[src/rtl/uart_debug_pkg.sv]
// Shared debug-UART definitions: rx state encoding, baud divider derivation, data width.
// Latency: none (types, constants and pure functions only).
// Backpressure: not applicable.
package uart_debug_pkg;

    localparam int DATA_BITS = 8;

    typedef enum logic [2:0] {
        IDLE   = 3'd0,
        START  = 3'd1,
        DATA   = 3'd2,
        PARITY = 3'd3,
        STOP   = 3'd4
    } rx_state_t;

    // Clocks per bit; the pairing requires CLK_FREQ to be an integer multiple of BAUD_RATE.
    function automatic int calc_clk_div(input int clk_freq, input int baud_rate);
        return clk_freq / baud_rate;
    endfunction

    // Clocks from the detected falling edge to the middle of the start bit.
    function automatic int calc_half(input int clk_freq, input int baud_rate);
        return calc_clk_div(clk_freq, baud_rate) / 2;
    endfunction

endpackage

[src/rtl/uart_sync_2ff.sv]
// Two-flop synchronizer for a single asynchronous input bit.
// Latency: 2 clk from d to q.
// Backpressure: none; samples every cycle.
module uart_sync_2ff #(
    parameter logic RST_VAL = 1'b1
) (
    input  logic clk,
    input  logic rst_n,
    input  logic d,
    output logic q
);

    logic meta;

    // Resolve metastability over two stages; reset to the line's idle level.
    always_ff @(posedge clk or negedge rst_n) begin
        if (!rst_n) begin
            meta <= RST_VAL;
            q    <= RST_VAL;
        end else begin
            meta <= d;
            q    <= meta;
        end
    end

endmodule

[src/rtl/uart_debug_rx.sv]
// Debug UART receiver: 8N1 (8E1 when UART_DEBUG_RX_PARITY_EN is defined) serial line to bytes.
// Latency: valid_out/frame_err 1 clk after the mid-stop-bit sample (~9.5 bit times + 3 clk).
// Backpressure: none; each byte is pulsed once on valid_out and must be taken that cycle.
module uart_debug_rx
    import uart_debug_pkg::*;
#(
    parameter int BAUD_RATE = 115200,
    parameter int CLK_FREQ  = 100000000
) (
    input  logic                 clk,
    input  logic                 rst_n,
    input  logic                 rx,
    output logic [DATA_BITS-1:0] data_out,
    output logic                 valid_out,
    output logic                 frame_err,
    output logic                 busy
);

    localparam int          CLK_DIV = calc_clk_div(CLK_FREQ, BAUD_RATE);
    localparam int          HALF    = calc_half(CLK_FREQ, BAUD_RATE);
    localparam logic [15:0] DIV_M1  = 16'(CLK_DIV - 1);
    localparam logic [15:0] HALF_M1 = 16'(HALF - 1);

    logic                 rx_s;
    rx_state_t            state;
    logic [15:0]          clk_cnt;
    logic [2:0]           bit_idx;
    logic [DATA_BITS-1:0] shift_reg;
`ifdef UART_DEBUG_RX_PARITY_EN
    logic                 par_bad;
`endif

    // Idle-high reset value keeps a reset release from looking like a start bit.
    uart_sync_2ff #(
        .RST_VAL (1'b1)
    ) u_sync (
        .clk   (clk),
        .rst_n (rst_n),
        .d     (rx),
        .q     (rx_s)
    );

    // Frame FSM: mid-bit sampling, shift register and registered strobes/busy.
    always_ff @(posedge clk or negedge rst_n) begin
        if (!rst_n) begin
            state     <= IDLE;
            clk_cnt   <= 16'd0;
            bit_idx   <= 3'd0;
            shift_reg <= '0;
            data_out  <= '0;
            valid_out <= 1'b0;
            frame_err <= 1'b0;
            busy      <= 1'b0;
`ifdef UART_DEBUG_RX_PARITY_EN
            par_bad   <= 1'b0;
`endif
        end else begin
            valid_out <= 1'b0;
            frame_err <= 1'b0;
            case (state)
                IDLE: begin
                    if (!rx_s) begin
                        state   <= START;
                        busy    <= 1'b1;
                        clk_cnt <= 16'd0;
                    end
                end
                START: begin
                    if (clk_cnt == HALF_M1) begin
                        clk_cnt <= 16'd0;
                        if (!rx_s) begin
                            state   <= DATA;
                            bit_idx <= 3'd0;
`ifdef UART_DEBUG_RX_PARITY_EN
                            par_bad <= 1'b0;
`endif
                        end else begin
                            // Line back high at mid start bit: treat as noise, no flag.
                            state <= IDLE;
                            busy  <= 1'b0;
                        end
                    end else begin
                        clk_cnt <= clk_cnt + 16'd1;
                    end
                end
                DATA: begin
                    if (clk_cnt == DIV_M1) begin
                        // LSB arrives first, so shifting right leaves it at bit 0.
                        shift_reg <= {rx_s, shift_reg[DATA_BITS-1:1]};
                        clk_cnt   <= 16'd0;
                        bit_idx   <= bit_idx + 3'd1;
                        if (bit_idx == 3'(DATA_BITS - 1)) begin
`ifdef UART_DEBUG_RX_PARITY_EN
                            state <= PARITY;
`else
                            state <= STOP;
`endif
                        end
                    end else begin
                        clk_cnt <= clk_cnt + 16'd1;
                    end
                end
`ifdef UART_DEBUG_RX_PARITY_EN
                PARITY: begin
                    if (clk_cnt == DIV_M1) begin
                        // Even parity: the parity bit equals the XOR of the data bits.
                        par_bad <= (rx_s != ^shift_reg);
                        clk_cnt <= 16'd0;
                        state   <= STOP;
                    end else begin
                        clk_cnt <= clk_cnt + 16'd1;
                    end
                end
`endif
                STOP: begin
                    if (clk_cnt == DIV_M1) begin
                        clk_cnt <= 16'd0;
                        state   <= IDLE;
                        busy    <= 1'b0;
`ifdef UART_DEBUG_RX_PARITY_EN
                        if (rx_s && !par_bad) begin
`else
                        if (rx_s) begin
`endif
                            data_out  <= shift_reg;
                            valid_out <= 1'b1;
                        end else begin
                            frame_err <= 1'b1;
                        end
                    end else begin
                        clk_cnt <= clk_cnt + 16'd1;
                    end
                end
                default: begin
                    state <= IDLE;
                    busy  <= 1'b0;
                end
            endcase
        end
    end

endmodule

[config.mk]
export PLATFORM = ihp-sg13g2
export DESIGN_NAME = uart_debug_rx
export DESIGN_NICKNAME = d
export VERILOG_FILES = /design/src/rtl/uart_debug_pkg.sv /design/src/rtl/uart_sync_2ff.sv /design/src/rtl/uart_debug_rx.sv
export SDC_FILE = /design/constraint.sdc
export NUM_CORES = 1
export LEC_CHECK = 0
export CORE_MARGIN = 22
export CORE_UTILIZATION = 55
export CTS_CLUSTER_SIZE = 4
export DETAILED_ROUTE_END_ITERATION = 10
export DONT_BUFFER_PORTS = 1
export PLACE_DENSITY = 0.89
export SLEW_MARGIN = 10
export SYNTH_ARGS = -nofsm -noshare
export SYNTH_HDL_FRONTEND = slang
export SYNTH_HIERARCHICAL = 1
export SYNTH_SLANG_ARGS = --single-unit
[constraint.sdc]
create_clock -name clk -period 1.3 [get_ports clk]
set_clock_uncertainty 0.05 [all_clocks]
set_input_delay 0 -clock clk [delete_from_list [all_inputs] [get_ports clk]]
set_output_delay 0 -clock clk [all_outputs]
set_load 0.02 [all_outputs]
==> results of run 1 <==
[power groups by stage]
stage                     combinational (mW)  sequential [mW]  clock (mW)
final                                  0.358             1.94       0.583
after global routing                   0.394             1.95       0.636
after CTS                              0.296             1.93       0.595
after detailed placement               0.287             1.96           0
after global placement                 0.276             1.95           0
after floorplan                        0.178             1.97           0
[layout make-up]
class                           count  area, um2
Fill cell                         285       2170
Clock buffer                       11      145.2
Clock inverter                      5      27.22
Timing Repair Buffer               38      390.1
Sequential cell                    43       2119
Multi-Input combinational cell    141       1606
Inverter                           10      58.06
[timing repair]
item | 4_1_cts | 5_1_grt
pin swaps | 0 | 14
setup endpoints to repair | 13 | 26
resized for setup | 5 | 17
setup buffers | 0 | 4
hold buffers | 1 | 2
gates cloned | 0 | 0
endpoints found under the hold margin | 44 | 43
[placed cells by master, fill, tap and decap left out, types with 3 or more instances in the layout]
master / Yosys / final
inv_1: 8 / 13
o21ai_1: 10 / 10
nor2_1: 20 / 20
nand3_1: 8 / 8
nor4_1: 7 / 3
and2_1: 8 / 8
or2_1: 4 / 4
dfrbpq_2: 0 / 7
nand4_1: 8 / 8
buf_1: 5 / 24
nor4_2: 1 / 5
mux2_1: 16 / 16
nand2_1: 12 / 11
nor3_2: 1 / 4
a21oi_1: 13 / 11
nor2b_1: 6 / 4
buf_2: 2 / 10
xor2_1: 12 / 12
and3_1: 3 / 3
buf_4: 0 / 10
dfrbpq_1: 43 / 36
[worst min-delay path by stage]
stage / start / end / slack (ns) / cells past startpoint
floorplan: rx / u_sync/meta$_DFF_PN1_ / -0.002 / 1
global placement: rx / u_sync/meta$_DFF_PN1_ / -0.0007 / 1
detailed placement: rx / u_sync/meta$_DFF_PN1_ / -0.001 / 1
CTS: rst_n / clk_cnt[11]$_DFFE_PN0P_ / -0.17 / 0
global route: rx / u_sync/meta$_DFF_PN1_ / 0.11 / 2
finish: rx / u_sync/meta$_DFF_PN1_ / 0.13 / 2
[through the flow]
stage               power (mW)  instance area, um2
global route             2.975                4345
global placement         2.229                3963
finish                   2.878                4345
CTS                      2.824                4184
floorplan                2.149                3745
detailed placement       2.244                3963
[critical path: stages, from the launching register on]
cell,delay (ns)
dfrbpq_2,0.19
nand4_1,0.15
buf_1,0.10
or4_1,0.19
nor3_2,0.15
buf_2,0.13
buf_8,0.09
mux2_1,0.16
[cells by family (layout without fill, tap and decap cells)]
group	after synthesis	count (layout)
and+or+nand+nor	89	89
DFF	43	43
AOI/OAI and AO/OA	24	24
buffers and inverters	17	64
muxes	16	16
xor gates and xnor gates	12	12
[per-layer routing]
| layer | part of all wire (%) | global-route usage, % | vias up |
|---|---|---|---|
| Metal1 | - | - | 819 |
| Metal2 | 54 | 14.57 | 726 |
| Metal3 | 39 | 7.741 | 73 |
| Metal4 | 7.0 | 0.2967 | 0 |
| Metal5 | 0 | 0 | - |
==> impl_metrics.tcl, run 1 <==
set metrics [dict create \
    cts.sinks 43 \
    viasPerCell 6.524 \
    synthMuxAreaShare_pct 7.767 \
    clk_pin_slew_ns 0.05 \
    clkPwrFrac_pct 20.3 \
    antenna_found_initial 0 \
    drtIter0Drc 158 \
    tritoncts "done" \
    power_density_nw_per_um2 662.4 \
    hold_slack_ns 0.1341 \
    r2r-end "shift_reg[6]$_DFFE_PN0P_" \
    swShare_pct 18.94 \
    antennaDiodeCount 0 \
    final_util_pct 66.69 \
    reg2reg_depth 7 \
    cp-end-kind "flip-flop" \
    synth_compound_area_share_pct 5.971 \
    pin_count 14 \
    wl_metal3_um 2412 \
    yosysMostFrequentCell "dfrbpq_1" \
    ant_nets 0 \
    area_growth_pct 16.26 \
    wirelength_metal2_um 3300 \
    cts_buffer_depth 2 \
    drtPass1Iterations 4 \
    ys_warn_count 4 \
    hp-class "primary input to flip-flop" \
    period_minus_slack_ns 1.331 \
    combPwrFrac_pct 12.4 \
    intPower_mw 2.333 \
    core-area_um2 6516 \
    htreeDepth 3 \
    worstPathMaxFanout 8 \
    nNetsFinal 246 \
    die_w_um 126.4 \
    irDropWorstVdd_v 0.004892 \
    wire_per_inst_um 24.77 \
    setup_viol 8 \
    fp-row-count 21 \
    yosys.area_share.simple_pct 22.23 \
    endpoint "shift_reg[6]$_DFFE_PN0P_" \
    root_buffer "buf_4" \
    syn_area_per_cell_um2 18.60 \
    die_area_um2 15990 \
    synth_commonest_cells "43 x dfrbpq_1, 20 x nor2_1, 16 x mux2_1" \
    outcome "finished, violations left" \
    synthCells 201 \
    first_global_vias 1601 \
    violations "max-fanout violations, negative setup slack" \
    start_util_pct 57.37 \
    arrival_ns 1.39 \
    ys_types 26 \
    dr_wl_metal4_um 431 \
    grt_pass1_wl_um 9612 \
    port-buffer-count 0 \
    relSlewSlack_pct 93.09 \
    drc 0 \
    r2r-start "clk_cnt[0]$_DFFE_PN0P_" \
    critical_path_class "flip-flop to flip-flop" \
    ys.flop_type "dfrbpq_1" \
    dp_cells 226 \
    gr-total-overflow 0 \
    synth_top_area_share_pct 56.36 \
    cp-start-kind "flip-flop" \
    hold_viol 0 \
    dp.final_hpwl_um 4142 \
    yosys.area.top_type "dfrbpq_1" \
    largest_register_ffs 16 \
    max_cap_viol_count 0 \
    r2r_slack_ns -0.03 \
    ys_top_cells_by_area "dfrbpq_1 56%, mux2_1 7.8%, xor2_1 4.7%, nor2_1 3.9%, a21oi_1 3.2%" \
    grt_max_degree 44 \
    fmax_mhz 751.3 \
    grt_usage_pct 5.424 \
    finalWirelength_um 6143 \
    power.leakage_nw 164.7 \
    required_ns 1.36 \
    ys_seq_elements 43 \
    slew_violations 0 \
    fin_crit_sh_pct 102.4 \
    drv_fanout 1 \
    die_y_um 126.4 \
    cp-startpoint "clk_cnt[0]$_DFFE_PN0P_" \
    ys_seq_area_share_pct 56.36 \
    synth_fp_nets 204 \
    worst_pin_slew_ns 0.1733 \
    layout_setup_ws_ns -0.03105 \
    cts_inserted_buffers 9 \
    drive_gt1_share_pct 18.95 \
    tap_cells 0 \
    synth.cell_area_um2 3738 \
    clk_latency_ns 0.23 \
    rsz0062_at_grt "true" \
    fin_cells 248 \
    p_sw_uw 545.1 \
    pre_cts_ws_ns -0.03306 \
    pwr-share-seq_pct 67.3 \
    gp_congestion 0.4557 \
    synth_xor_xnor_area_share_pct 4.660 \
    via_count 1618 \
    synth_comb_area_leader "simple AND/OR/NAND/NOR gates" \
    tns_ns -0.2182 \
]
No activity file was read; power rests on OpenSTA's default activity.
==> run 2: changes to the inputs <==
--- a/config.mk
+++ b/config.mk
@@ -7,6 +7,7 @@
 export LEC_CHECK = 0
 export CORE_MARGIN = 22
 export CORE_UTILIZATION = 55
+export CTS_BUF_LIST = sg13g2_buf_4
 export CTS_CLUSTER_SIZE = 4
 export DETAILED_ROUTE_END_ITERATION = 10
 export DONT_BUFFER_PORTS = 1
==> run 2 against run 1 <==
Effect of this change: the run still ends with max-fanout violations, negative setup slack unresolved; largest power group unchanged; via count grew 0.31%; critical endpoint unchanged; cell count is the same; hold slack is essentially flat; combinational power is essentially flat; largest cell class unchanged; fmax shrank 0.27%; total power shrank 0.47%; core utilization shrank 0.056 points.
==> impl_metrics.tcl, run 2 (synthesis gave the netlist of run 1 again) <==
set metrics [dict create \
    finalWirelength_um 6160 \
    area_growth_pct 16.17 \
    setup_viol 9 \
    crit_slowest_cell "dfrbpq_2" \
    regArea_um2 2119 \
    hold_viol 0 \
    max_cap_viol_count 0 \
    gr-total-overflow 0 \
    nNetsFinal 246 \
    hp-class "primary input to flip-flop" \
    ant_nets 0 \
    period_minus_slack_ns 1.335 \
    violations "max-fanout violations, negative setup slack" \
    final_cell_mix "36 x dfrbpq_1, 22 x buf_1, 20 x nor2_1, 16 x mux2_1, 15 x inv_1" \
    worstPathCellList "nand4_1, buf_1, or4_1, nor3_2, buf_2, buf_8, mux2_1" \
    drtIter0Drc 149 \
    fmax_mhz 749.2 \
    viasPerCell 6.544 \
    die_area_um2 15990 \
    tritoncts "done" \
    drc 0 \
    tap_cells 0 \
    dp_cells 226 \
    reg2reg_depth 7 \
    power_density_nw_per_um2 659.8 \
    largest_register_ffs 16 \
    cp-end-kind "flip-flop" \
    cts_buffer_depth 2 \
    worstPathMaxFanout 8 \
    clkPwrFrac_pct 19.9 \
    clk_latency_ns 0.23 \
    wire_per_inst_um 24.84 \
    drtPass1Iterations 4 \
    combPwrFrac_pct 12.4 \
    via_count 1623 \
    pin_count 14 \
    start_util_pct 57.37 \
    dp.final_hpwl_um 4142 \
    die_y_um 126.4 \
    critical_path_class "flip-flop to flip-flop" \
    slew_violations 0 \
    drive_gt1_share_pct 18.95 \
    cts.sinks 43 \
    drv_fanout 1 \
    port-buffer-count 0 \
    crit_family "simple AND/OR/NAND/NOR gates" \
    r2r-start "clk_cnt[0]$_DFFE_PN0P_" \
    fin_crit_sh_pct 102.7 \
    core-area_um2 6516 \
    cts_inserted_buffers 9 \
    layout_setup_ws_ns -0.03468 \
    antenna_found_initial 0 \
    die_w_um 126.4 \
    root_buffer "buf_4" \
    tns_ns -0.2537 \
    first_global_vias 1605 \
    fin_cells 248 \
    swShare_pct 18.99 \
    gp_congestion 0.4557 \
    arrival_ns 1.39 \
    fp-row-count 21 \
    cpPeakStageDelay_ns 0.20 \
    antennaDiodeCount 0 \
    final_common_cell "dfrbpq_1" \
    pwr-share-seq_pct 67.7 \
    htreeDepth 3 \
    cp-start-kind "flip-flop" \
    intPower_mw 2.320 \
    p_sw_uw 544.1 \
    min_to "u_sync/meta$_DFF_PN1_" \
    grt_max_degree 44 \
    clk_pin_slew_ns 0.05 \
    rsz0062_at_grt "true" \
    worstHoldStart "rx" \
    required_ns 1.36 \
    irDropWorstVdd_v 0.004891 \
    multi_input_area_um2 1606 \
    power.leakage_nw 164.6 \
    final_util_pct 66.64 \
    outcome "finished, violations left" \
    path_buf_inv 3 \
    whs_path_depth 2 \
    relSlewSlack_pct 92.74 \
    fillers 287 \
    grt_pass1_wl_um 9612 \
    r2r_slack_ns -0.03 \
    worst_pin_slew_ns 0.1819 \
    power_mw 2.865 \
    r2r-end "shift_reg[6]$_DFFE_PN0P_" \
    grt_usage_pct 5.418 \
]
-- run 2: final cells by class --
class                      instances  share of cell area (%)
inverter                          10                   1.337
clock buffer                       9                   3.009
timing repair buffer              38                   8.985
sequential                        43                   48.81
clock inverter                     7                  0.8776
multi-input combinational        141                   36.98
-- run 2: power by group through the flow --
stage / combinational [mW] / clock [mW] / sequential, mW
finish: 0.355 / 0.571 / 1.94
global route: 0.394 / 0.624 / 1.94
CTS: 0.296 / 0.584 / 1.93
detailed placement: 0.287 / 0 / 1.96
global placement: 0.276 / 0 / 1.95
floorplan: 0.178 / 0 / 1.97
-- run 2: metal layers --
metal	part of all wire [%]	track usage (%)	wire length (um)	up-vias
Metal1	-	-	-	821
Metal2	54	14.48	3354	739
Metal3	39	7.786	2425	63
Metal4	6.2	0.2967	379	0
Metal5	0	0	0	-
-- run 2: repair_timing --
item	4_1_cts	5_1_grt
hold buffers	1	2
setup endpoints to repair	13	25
setup buffers	0	4
pin swaps	0	14
endpoints found under the hold margin	44	43
gates cloned	0	0
resized for setup	5	17
-- run 2: per-stage QoR --
stage / setup WS (ns) / cell area (um2) / hold WS [ns]
2_1_floorplan: -0.01501 / 3745 / -0.002230
3_3_place_gp: 0.02994 / 3963 / -0.0006698
3_5_place_dp: -0.03306 / 3963 / -0.001243
4_1_cts: 0.0003454 / 4180 / -0.1723
5_1_grt: -0.05715 / 4342 / 0.1104
6_report: -0.03468 / 4342 / 0.1337
-- run 2: how the worst max path moves through the flow --
stage                                  startpoint                  endpoint  depth (start not counted)
after floorplan            clk_cnt[6]$_DFFE_PN0P_   data_out[0]$_DFFE_PN0P_                          5
after global placement     clk_cnt[6]$_DFFE_PN0P_  shift_reg[4]$_DFFE_PN0P_                          5
after detailed placement   clk_cnt[6]$_DFFE_PN0P_    bit_idx[2]$_DFFE_PN0P_                          6
after CTS                 clk_cnt[10]$_DFFE_PN0P_    bit_idx[0]$_DFFE_PN0P_                          6
after global routing       clk_cnt[0]$_DFFE_PN0P_  shift_reg[2]$_DFFE_PN0P_                          7
final                      clk_cnt[0]$_DFFE_PN0P_  shift_reg[6]$_DFFE_PN0P_                          7
==> run 3: changes to the inputs <==
--- a/config.mk
+++ b/config.mk
@@ -12,6 +12,7 @@
 export DETAILED_ROUTE_END_ITERATION = 10
 export DONT_BUFFER_PORTS = 1
 export PLACE_DENSITY = 0.89
+export SKIP_LAST_GASP = 1
 export SLEW_MARGIN = 10
 export SYNTH_ARGS = -nofsm -noshare
 export SYNTH_HDL_FRONTEND = slang
==> run 3 against run 2 <==
Effect of this change: the run still ends with max-fanout violations, negative setup slack unresolved; combinational power shrank 2%; critical path depth is the same; global-route usage is essentially flat; die area is the same; hold slack lost 0.0013 ns; setup slack gained 0.017 ns; clock power grew 0.7%; sequential power is essentially flat; non-clock buffer count is the same; largest power group unchanged.
==> impl_metrics.tcl, run 3 (synthesis gave the netlist of run 1 again) <==
set metrics [dict create \
    fmax_mhz 758.9 \
    largest_register_ffs 16 \
    core-area_um2 6516 \
    clk_latency_ns 0.23 \
    relSlewSlack_pct 93.14 \
    port-buffer-count 0 \
    drtPass1Iterations 4 \
    cp-start-kind "flip-flop" \
    via_count 1617 \
    die_area_um2 15990 \
    root_buffer "buf_4" \
    clk_pin_slew_ns 0.05 \
    r2r-end "shift_reg[6]$_DFFE_PN0P_" \
    drive_gt1_share_pct 17.74 \
    die_w_um 126.4 \
    first_global_vias 1601 \
    tap_cells 0 \
    viasPerCell 6.520 \
    ant_nets 0 \
    final_cell_mix "36 x dfrbpq_1, 23 x buf_1, 20 x nor2_1, 16 x mux2_1, 15 x inv_1" \
    endpoint "shift_reg[6]$_DFFE_PN0P_" \
    tritoncts "done" \
    max_cap_viol_count 0 \
    gp_congestion 0.4557 \
    dpl-instance-area_um2 3963 \
    violations "max-fanout violations, negative setup slack" \
    cts_buffer_depth 2 \
    antennaDiodeCount 0 \
    irDropWorstVdd_v 0.002940 \
    critical_path_class "flip-flop to flip-flop" \
    hold_slack_ns 0.1323 \
    dp.final_hpwl_um 4142 \
    power_mw 2.860 \
    reg2reg_depth 7 \
    fp-row-count 21 \
    cts_inserted_buffers 9 \
    setup_viol 8 \
    cp-end-kind "flip-flop" \
    r2r-start "clk_cnt[0]$_DFFE_PN0P_" \
    fillers 285 \
    power.leakage_nw 166.3 \
    area_growth_pct 15.73 \
    power_density_nw_per_um2 661.2 \
    antenna_found_initial 0 \
    hp-class "primary input to flip-flop" \
    r2r_slack_ns -0.02 \
    layout_setup_ws_ns -0.01770 \
    cp.depth 7 \
    required_ns 1.36 \
    use_metal4_pct 0.2967 \
    finalWirelength_um 6051 \
    whs_path_depth 2 \
    worst_pin_slew_ns 0.1720 \
    path_buf_inv 3 \
    outcome "finished, violations left" \
    cts.sinks 43 \
    final_common_cell "dfrbpq_1" \
    busiest_layer "Metal2" \
    drc 0 \
    gr-total-overflow 0 \
    final_util_pct 66.39 \
    crit_family "simple AND/OR/NAND/NOR gates" \
    nNetsFinal 246 \
    grt_usage_pct 5.411 \
    cpPeakStageDelay_ns 0.19 \
    start_util_pct 57.37 \
    grt_pass1_wl_um 9597 \
    slew_violations 0 \
    period_minus_slack_ns 1.318 \
    grtUsagemetal2_pct 14.45 \
    cp-startpoint "clk_cnt[0]$_DFFE_PN0P_" \
    grt_util_metal3_pct 7.786 \
    fin_cells 248 \
    htreeDepth 3 \
    pin_count 14 \
    worstPathCellList "nand4_1, buf_1, or4_1, nor3_2, buf_2, buf_8, mux2_1" \
    arrival_ns 1.38 \
    crit_slowest_cell "dfrbpq_2" \
    wire_per_inst_um 24.40 \
    final_design_area_no_fill_um2 4326 \
    drtIter0Drc 127 \
    rsz0062_at_grt "true" \
    die_y_um 126.4 \
    fin_crit_sh_pct 101.4 \
    hold_viol 0 \
    dp_cells 226 \
    worstPathMaxFanout 8 \
    grt_max_degree 44 \
    drv_fanout 1 \
]
## run 3: cell types whose count changed in the layout (fill, tap and decap cells not counted)
cell / change
nor4_1: +1
buf_2: -1
buf_1: +1
nor2b_1: +1
nor2b_2: -1
nor4_2: -1
## run 3: final cells by class
type | instances | area [um2] | share of cell area [%]
sequential | 43 | 2119 | 48.99
multi-input combinational | 141 | 1591 | 36.79
timing repair buffer | 38 | 388.3 | 8.977
clock buffer | 9 | 130.6 | 3.020
inverter | 10 | 58.06 | 1.342
clock inverter | 7 | 38.10 | 0.8809
## run 3: layer usage
metal | share of wire (%) | up-vias | wire length (um)
Metal5 | 0 | - | 0
Metal4 | 6.9 | 0 | 419
Metal3 | 40 | 67 | 2443
Metal2 | 53 | 730 | 3188
Metal1 | - | 820 | -
## run 3: how the worst min path moves through the flow
stage | startpoint | end | slack [ns]
final | rx | u_sync/meta$_DFF_PN1_ | 0.13
after global routing | rx | u_sync/meta$_DFF_PN1_ | 0.11
after CTS | rst_n | clk_cnt[11]$_DFFE_PN0P_ | -0.17
after detailed placement | rx | u_sync/meta$_DFF_PN1_ | -0.001
after global placement | rx | u_sync/meta$_DFF_PN1_ | -0.0007
after floorplan | rx | u_sync/meta$_DFF_PN1_ | -0.002
## run 3: through the flow
step                      setup WS [ns]  setup TNS (ns)
final                          -0.01770         -0.1163
after CTS                     -0.001817       -0.001817
after floorplan                -0.01501         -0.1201
after global routing           -0.05211         -0.7776
after detailed placement       -0.03306         -0.1118
after global placement          0.02994               0
## run 3: what timing repair did
| action | in CTS | in global routing |
|---|---|---|
| setup buffers | 0 | 4 |
| endpoints found under the setup margin | 13 | 34 |
| endpoints found under the hold margin | 44 | 43 |
| hold buffers | 1 | 2 |
| pin swaps | 0 | 14 |
| resized for setup | 4 | 15 |
## run 3: power breakdown
group / internal [mW] / switching (mW) / total [mW]
clock: 0.271 / 0.305 / 0.575
combinational: 0.145 / 0.202 / 0.347
sequential: 1.90 / 0.0380 / 1.94
total: 2.31 / 0.545 / 2.86
